--- config.mk ---
export PLATFORM = asap7
export DESIGN_NAME = sc_speedcounter_prescaled
export DESIGN_NICKNAME = d
export VERILOG_FILES = /design/src/rtl/sc_speedcounter_prescaled.sv
export SDC_FILE = /design/constraint.sdc
export NUM_CORES = 1
export LEC_CHECK = 0
export ABC_CLOCK_PERIOD_IN_PS = 250
export BUFFER_PORTS_ARGS = -buffer_cell BUFx2_ASAP7_75t_R
export CORE_UTILIZATION = 51
export CORNER = BC
export DETAILED_ROUTE_END_ITERATION = 16
export HOLD_SLACK_MARGIN = 10.0
export PLACE_DENSITY_LB_ADDON = 0.15
export SYNTH_ARGS = -nofsm -noshare
export SYNTH_HDL_FRONTEND = slang
export SYNTH_SLANG_ARGS = --single-unit
--- constraint.sdc ---
# times in ps, capacitances in fF
create_clock -name SC_SPEEDCOUNTER_CLOCK_50 -period 250 [get_ports SC_SPEEDCOUNTER_CLOCK_50]
set_input_delay 75 -clock SC_SPEEDCOUNTER_CLOCK_50 [delete_from_list [all_inputs] [get_ports SC_SPEEDCOUNTER_CLOCK_50]]
set_output_delay 75 -clock SC_SPEEDCOUNTER_CLOCK_50 [all_outputs]
set_load 1 [all_outputs]
--- src/rtl/sc_speedcounter_prescaled.sv ---
// Prescaled up/down speed counter with synchronous load, programmable terminal value,
// wrap or saturate at the bounds, and registered step/overflow/underflow pulses.
module sc_speedcounter_prescaled #(
    parameter int SPEEDCOUNTER_DATAWIDTH = 8,
    parameter int SPEEDCOUNTER_MAXVALUE  = 9,
    parameter int SPEEDCOUNTER_PRESCALE  = 4,
    parameter int SPEEDCOUNTER_WRAPMODE  = 1
) (
    input  logic                              SC_SPEEDCOUNTER_CLOCK_50,
    input  logic                              SC_SPEEDCOUNTER_RESET_InHigh,
    input  logic                              SC_SPEEDCOUNTER_upcount_InLow,
    input  logic                              SC_SPEEDCOUNTER_downcount_InLow,
    input  logic                              SC_SPEEDCOUNTER_load_InLow,
    input  logic [SPEEDCOUNTER_DATAWIDTH-1:0] SC_SPEEDCOUNTER_data_InBUS,
    output logic [SPEEDCOUNTER_DATAWIDTH-1:0] SC_SPEEDCOUNTER_data_OutBUS,
    output logic                              SC_SPEEDCOUNTER_max_OutHigh,
    output logic                              SC_SPEEDCOUNTER_min_OutHigh,
    output logic                              SC_SPEEDCOUNTER_tick_OutHigh,
    output logic                              SC_SPEEDCOUNTER_ovf_OutHigh,
    output logic                              SC_SPEEDCOUNTER_unf_OutHigh
);

    localparam int W    = SPEEDCOUNTER_DATAWIDTH;
    localparam int PS_W = (SPEEDCOUNTER_PRESCALE > 1) ? $clog2(SPEEDCOUNTER_PRESCALE) : 1;
    localparam logic [W-1:0]    MAX_V   = W'(SPEEDCOUNTER_MAXVALUE);
    localparam logic [PS_W-1:0] PS_LAST = PS_W'(SPEEDCOUNTER_PRESCALE - 1);
    localparam bit              WRAP    = (SPEEDCOUNTER_WRAPMODE != 0);

    logic [W-1:0]    count_p0;
    logic [PS_W-1:0] presc_p0;
    logic            tick_p0;
    logic            ovf_p0;
    logic            unf_p0;

    logic dir_valid;
    logic dir_up;
    logic presc_last;

    function automatic logic [W-1:0] clamp_load(input logic [W-1:0] v);
        return (v > MAX_V) ? MAX_V : v;
    endfunction

    function automatic logic [W-1:0] step_up(input logic [W-1:0] v);
        if (v < MAX_V)
            return v + W'(1);
        return WRAP ? '0 : MAX_V;
    endfunction

    function automatic logic [W-1:0] step_down(input logic [W-1:0] v);
        if (v != '0)
            return v - W'(1);
        return WRAP ? MAX_V : '0;
    endfunction

    // Exactly one active-low request selects a direction; both or neither means idle.
    assign dir_valid  = SC_SPEEDCOUNTER_upcount_InLow ^ SC_SPEEDCOUNTER_downcount_InLow;
    assign dir_up     = ~SC_SPEEDCOUNTER_upcount_InLow;
    assign presc_last = (presc_p0 == PS_LAST);

    // Stage p0: prescaler, counter value and step pulses
    always_ff @(posedge SC_SPEEDCOUNTER_CLOCK_50) begin
        if (SC_SPEEDCOUNTER_RESET_InHigh) begin
            count_p0 <= '0;
            presc_p0 <= '0;
            tick_p0  <= 1'b0;
            ovf_p0   <= 1'b0;
            unf_p0   <= 1'b0;
        end else begin
            tick_p0 <= 1'b0;
            ovf_p0  <= 1'b0;
            unf_p0  <= 1'b0;
            if (!SC_SPEEDCOUNTER_load_InLow) begin
                count_p0 <= clamp_load(SC_SPEEDCOUNTER_data_InBUS);
                presc_p0 <= '0;
            end else if (dir_valid) begin
                if (presc_last) begin
                    presc_p0 <= '0;
                    tick_p0  <= 1'b1;
                    if (dir_up) begin
                        count_p0 <= step_up(count_p0);
                        ovf_p0   <= (count_p0 == MAX_V);
                    end else begin
                        count_p0 <= step_down(count_p0);
                        unf_p0   <= (count_p0 == '0);
                    end
                end else begin
                    presc_p0 <= presc_p0 + PS_W'(1);
                end
            end else begin
                presc_p0 <= '0;
            end
        end
    end

    assign SC_SPEEDCOUNTER_data_OutBUS  = count_p0;
    assign SC_SPEEDCOUNTER_max_OutHigh  = (count_p0 == MAX_V);
    assign SC_SPEEDCOUNTER_min_OutHigh  = (count_p0 == '0);
    assign SC_SPEEDCOUNTER_tick_OutHigh = tick_p0;
    assign SC_SPEEDCOUNTER_ovf_OutHigh  = ovf_p0;
    assign SC_SPEEDCOUNTER_unf_OutHigh  = unf_p0;

endmodule
==> results.md, run 1 <==
* Status: finished clean
* Main synth FF type: DFFHQNx1
* Post-synth ARST share at 0
* Row cnt at 17
* Tot GR Track Use at 0.0648
* Worst vdd ir at 0.00435 V
* Die Height at 6.76 µm
* Place WS at 25.9 ps
* Vias at 924
* Syn. warnings at 1
* RSZ-0062 raised after global routing: no
* Die ar. at 45.7 µm²
* Worst slew margin at 0.877
* Placed wire-length estimate at 183 µm
* GRT Residual Overflow at 0
* WL final at 217 µm
* Setup TNS at 0 ps
* Top-area cell type share of the netlist area at 0.328
* CP Max Fanout at 6
* CTS tree: done
* M2 wire length at 81 µm
* Chip width at 6.76 µm
* Cell area after synthesis at 11.5 µm²
* Top sig layer: M5
* Post-Syn Nets at 108
* Layout cell share with drive strength beyond 1 at 0.468
* Yosys cell types at 31
* Crit-path max cell delay at 50 ps
* DR WL M3 at 98 µm
* Top Ports at 26
* Clock slew at reported path FFs at 17 ps
* Yosys top cell by area: DFFHQNx1
* Fin. Hold Viols at 0
* Syn Area/Cell at 0.122 µm²
* Most frequent cell after synthesis: INVx1
* Reg-to-reg startpoint: SC_SPEEDCOUNTER_data_OutBUS[5]
* Kind of critical path: flop to output port
* Commonest cells in the netlist: 18 x INVx1, 13 x DFFHQNx1, 8 x OA21x2
* H-tree depth at 1
* Initial DRT Pass Iterations at 2
* Starting DRT DRC Count at 7
* CTS resizes at 0
* Fin. max-slew vios at 0
* Largest buffer count on any clock path at 2
* Setup violators final at 0
* Maxcap violations at 0
* Min Clock Period, post-route at 245 ps
* Total power at 0.185 mW
* Leakage at 9.08 nW
* Initial Util at 0.535
* GP Congestion at 0.504
* Nets at 138
* WL per Instance at 1.37 µm
* Worst setup margin at 4.51 ps
* DRC viols at 0
* Fill cell count at 125
* WP data arrival at 170 ps
* Worst setup SP type: flop
* Worst slew pin tran at 39.2 ps
* Post-CTS Setup Repair Bufs at 0
* Hold WC Path Type: flop to flop
* Hold_sp: SC_SPEEDCOUNTER_data_OutBUS[7]
* Fmax at 4.07 GHz
* Fin util at 0.677
* Power Density at 12700 mW/mm²
* First-pass GRT wire length at 365 µm
* Largest net degree at the start of global routing at 10
* Final worst path period share at 0.982
* FF+latch count, synth at 13
* Hold-fix buffers at CTS at 0
* Cells after Synth at 95
* CTS Sinks at 13
* Top post-synthesis cells by area: DFFHQNx1 33%, OA21x2 7.1%, INVx1 6.8%
* Sequential fraction of the synthesis area at 0.328
* Routed wl M4 at 30 µm
* CP cell instances: AND4x1, AND5x1, BUFx2
* Slowest stage cell, crit path: DFFHQNx1
* Synth-to-layout area growth at 26.5%
* Vias in the first global route at 885
* Clock Latency Late Sink at 30 ps
* Core area at 21.6 µm²
* CP Capture Type: output port
* Setup Skew at 2.06 ps
* PortBufs at 25
* Cell chosen for the clock root: BUFx2
* DRT antenna net count at 0
* CP startpoint: SC_SPEEDCOUNTER_data_OutBUS[5]
* Worst path required time at 175 ps
* Number of clock buffers inserted by TritonCTS at 3
* Via density at 5.85
* Antenna Cells at 0
[flip-flops by register name (all words and copies together) (netlist names)]
signal                        flops
SC_SPEEDCOUNTER_unf_OutHigh       1
SC_SPEEDCOUNTER_tick_OutHigh      1
SC_SPEEDCOUNTER_data_OutBUS       8
presc_p0                          2
SC_SPEEDCOUNTER_ovf_OutHigh       1
[layout make-up]
| cell class | count | area (µm²) | share of cell area |
|---|---|---|---|
| Clock buffer | 4 | 0.292 | 0.0200 |
| Inverter | 19 | 0.846 | 0.0579 |
| Multi-Input combinational cell | 61 | 6.69 | 0.458 |
| Sequential cell | 13 | 3.79 | 0.259 |
| Tap cell | 34 | 0.991 | 0.0679 |
| Timing Repair Buffer | 27 | 2.00 | 0.137 |
[through the flow]
stage / instances / area, µm² / hold WS (ps)
global placement: 154 / 14.3 / 45.4
floorplan: 95 / 11.5 / 42.4
global route: 158 / 14.6 / 47.3
detailed placement: 154 / 14.3 / 45.0
finish: 158 / 14.6 / 45.4
CTS: 158 / 14.6 / 45.6
[worst paths after layout]
path,end,slack (ps),cells after the start
max,SC_SPEEDCOUNTER_max_OutHigh,5,3
min,SC_SPEEDCOUNTER_data_OutBUS[7],45,2
max reg2reg,SC_SPEEDCOUNTER_data_OutBUS[2],81,5
min reg2reg,SC_SPEEDCOUNTER_data_OutBUS[7],45,2
[worst max-delay path: cells and delay by family (launching register included)]
kind	cells	cell delay, ps
flip-flops	1	50
AND/OR/NAND/NOR	2	74
buffers and inverters	1	15
[report_power, final]
| part | switching, mW | internal (mW) | total, mW |
|---|---|---|---|
| Clock | 0.0258 | 0.0213 | 0.0470 |
| Sequential | 0.00432 | 0.0820 | 0.0863 |
| Combinational | 0.0247 | 0.0269 | 0.0517 |
| Total | 0.0548 | 0.130 | 0.185 |
[kinds of logic after synthesis]
group           after synthesis  share of synthesized area
simple gates                 37                      0.323
buf+inv                      21                     0.0922
compound gates               19                      0.184
flops                        13                      0.328
xor+xnor                      5                     0.0720
[per-layer routing]
layer  up-vias  track usage
M7           -            0
M6           0            0
M5           0       0.0236
M4          13       0.0385
M3          64        0.123
M2         463        0.133
M1         384            -
[layout by cell type (no fill, tap or decap), types with 2 or more instances in the layout]
| cell | synthesis | final |
|---|---|---|
| BUFx2 | 1 | 29 |
| INVx1 | 18 | 18 |
| DFFHQNx1 | 13 | 13 |
| OA21x2 | 8 | 8 |
| AND3x1 | 7 | 7 |
| NAND2x1 | 4 | 4 |
| OR3x1 | 4 | 4 |
| AND2x2 | 4 | 4 |
| AND4x2 | 3 | 3 |
| AND4x1 | 3 | 3 |
| OAI21x1 | 3 | 3 |
| AND5x1 | 2 | 2 |
| OR2x2 | 2 | 2 |
| XNOR2x1 | 2 | 2 |
| XNOR2x2 | 2 | 2 |
| AO21x1 | 2 | 2 |
| OR5x1 | 2 | 2 |
| OA211x2 | 2 | 2 |
| BUFx3 | 0 | 2 |
Power figures use the tool's default switching activity.
==> run 2, diff against run 1 <==
- ABC_CLOCK_PERIOD_IN_PS: 250 -> 310
- CORE_UTILIZATION: 51 -> 55
- clock period: 250 -> 310 ps (I/O delays scaled with it)
==> run 2 against run 1 <==
- clock-buffer cell count stayed put
- setup slack gained 38 ps
- power shrank 20%
- critical path depth unchanged
- register-to-register slack improved by 54 ps
==> results.md, run 2 (synthesis results as in run 1) <==
* DRT antenna net count at 0 (unchanged)
* Fill cell count at 120 (was 125)
* Worst path required time at 217 ps (was 175 ps)
* Post-CTS Setup Repair Bufs at 0 (unchanged)
* Kind of critical path: flop to output port (unchanged)
* CP Max Fanout at 6 (unchanged)
* Min Clock Period, post-route at 268 ps
* Setup violators final at 0 (unchanged)
* Fin. Hold Viols at 0 (unchanged)
* Hold WC Path Type: flop to flop (unchanged)
* Hold path cells at 2 (unchanged)
* Via density at 5.91 (was 5.85)
* WL per Instance at 1.42 µm (was 1.37 µm)
* Sw frac at 0.296 (about the same)
* Nets at 136 (was 138)
* CP Capture Type: output port (unchanged)
* Antenna Cells at 0 (unchanged)
* Clock power frac at 0.255 (was 0.254)
* Cell chosen for the clock root: BUFx2 (unchanged)
* Commonest non-fill, non-tap cell in the layout: BUFx2 (unchanged)
* Largest net degree at the start of global routing at 10 (unchanged)
* Crit-path max cell delay at 53 ps (was 50 ps)
* Slowest stage cell, crit path: DFFHQNx1 (unchanged)
* Die Height at 6.58 µm (was 6.76 µm)
* Vias in the first global route at 924 (was 885)
* Initial Util at 0.589 (was 0.535)
* RSZ-0062 raised after global routing: no (unchanged)
* Bufs and invs on worst path at 1 (unchanged)
* WL final at 219 µm (was 217 µm)
* Row cnt at 16 (was 17)
* Worst slew pin tran at 46.2 ps (was 39.2 ps)
* Synth-to-layout area growth at 24.5% (was 26.5%)
* CTS resizes at 0 (unchanged)
* Initial DRT Pass Iterations at 3 (was 2)
* Place WS at 62.6 ps (was 25.9 ps)
* Fmax at 3.73 GHz
* Setup TNS at 0 ps (unchanged)
* Psw at 0.0438 mW (was 0.0548 mW)
* Total power at 0.148 mW (was 0.185 mW)
* Fin. max-slew vios at 0 (unchanged)
* CP cell instances: AND4x1, AND5x1, BUFx2 (unchanged)
* Largest buffer count on any clock path at 2 (unchanged)
* Worst slew margin at 0.856 (was 0.877)
* DRC viols at 0 (unchanged)
* Starting DRT DRC Count at 35 (was 7)
* Worst vdd ir at 0.00323 V (was 0.00435 V)
* WP data arrival at 175 ps (was 170 ps)
* CTS Sinks at 13 (unchanged)
* Max reg flops at 8 (unchanged)
* Top Ports at 26 (unchanged)
* Clock Latency Late Sink at 31 ps (was 30 ps)
* Power Density at 10300 mW/mm² (was 12700 mW/mm²)
* Cell depth of the worst setup path at 3 (unchanged)
* Most frequent cells in the layout: 29 x BUFx2, 18 x INVx1, 13 x DFFHQNx1 (unchanged)
* Worst setup SP type: flop (unchanged)
* Worst setup margin at 42.0 ps (was 4.51 ps)
* PortBufs at 25 (unchanged)
* Hold-fix buffers at CTS at 0 (unchanged)
* Number of clock buffers inserted by TritonCTS at 3 (unchanged)
* GP Congestion at 0.497 (was 0.504)
* Min Hold Slack at 45.2 ps (was 45.4 ps)
* Setup Skew at 2.20 ps (was 2.06 ps)
* GRT Residual Overflow at 0 (unchanged)
* Layout cell share with drive strength beyond 1 at 0.459 (was 0.468)
* Vias at 910 (was 924)
* Core area at 19.6 µm² (was 21.6 µm²)
* Chip width at 6.58 µm (was 6.76 µm)
* Placed wire-length estimate at 180 µm (was 183 µm)
* Combinational power share at 0.273 (was 0.279)
* Maxcap violations at 0 (unchanged)
* CTS tree: done (unchanged)
* Clock slew at reported path FFs at 17 ps (about the same)
* Power Internal at 0.104 mW (was 0.130 mW)
* Worst reg-to-reg path cell count at 5 (unchanged)
* First-pass GRT wire length at 373 µm (was 365 µm)
* H-tree depth at 1 (unchanged)
* Leakage at 8.87 nW (was 9.08 nW)
* CP delay by family, top: simple AND/OR/NAND/NOR gates (unchanged)
* Fin util at 0.734 (was 0.677)
* Seq pwr share at 0.472 (was 0.466)
* Final worst path period share at 0.864
* Status: finished clean (unchanged)
* Tot GR Track Use at 0.0684 (was 0.0648)
* Die ar. at 43.3 µm² (was 45.7 µm²)
## run 2: cell type report
class                      instances  area, µm²  area share
multi-input combinational         61       6.69       0.466
sequential                        13       3.79       0.264
timing repair buffer              25       1.82       0.127
tap                               32      0.933      0.0649
inverter                          19      0.846      0.0588
clock buffer                       4      0.292      0.0203
## run 2: stage by stage
stage / area (µm²) / std cells
final: 14.4 / 154
after CTS: 14.4 / 154
after floorplan: 11.5 / 95
after global routing: 14.4 / 154
after global placement: 14.1 / 150
after detailed placement: 14.1 / 150
## run 2: tightest hold or removal path: stages (launching register included)
cell	delay (ps)
DFFHQNx1	40
OR3x1	13
INVx1	5
## run 2: final timing paths
path	start	endpoint	slack [ps]
worst max-delay path	SC_SPEEDCOUNTER_data_OutBUS[4]	SC_SPEEDCOUNTER_max_OutHigh	42
worst min-delay path	SC_SPEEDCOUNTER_data_OutBUS[7]	SC_SPEEDCOUNTER_data_OutBUS[7]	45
worst min register to register	SC_SPEEDCOUNTER_data_OutBUS[7]	SC_SPEEDCOUNTER_data_OutBUS[7]	45
worst max register to register	SC_SPEEDCOUNTER_data_OutBUS[4]	SC_SPEEDCOUNTER_data_OutBUS[2]	135
## run 2: routing by layer
| metal | part of all wire | wire length, µm | GRT usage | up-vias |
|---|---|---|---|---|
| M5 | 0.046 | 10 | 0.0396 | 0 |
| M7 | 0 | 0 | 0 | - |
| M4 | 0.14 | 31 | 0.0376 | 11 |
| M2 | 0.35 | 76 | 0.138 | 459 |
| M1 | - | - | - | 381 |
| M3 | 0.46 | 100 | 0.124 | 59 |
| M6 | 0 | 0 | 0 | 0 |
## run 2: power by group through the flow
| stage | Combinational (mW) | Clock, mW | Sequential [mW] |
|---|---|---|---|
| after detailed placement | 0.0404 | 0 | 0.0722 |
| after global routing | 0.0421 | 0.0402 | 0.0701 |
| after global placement | 0.0401 | 0 | 0.0721 |
| after CTS | 0.0406 | 0.0380 | 0.0699 |
| final | 0.0405 | 0.0378 | 0.0699 |
| after floorplan | 0.0313 | 0 | 0.0717 |
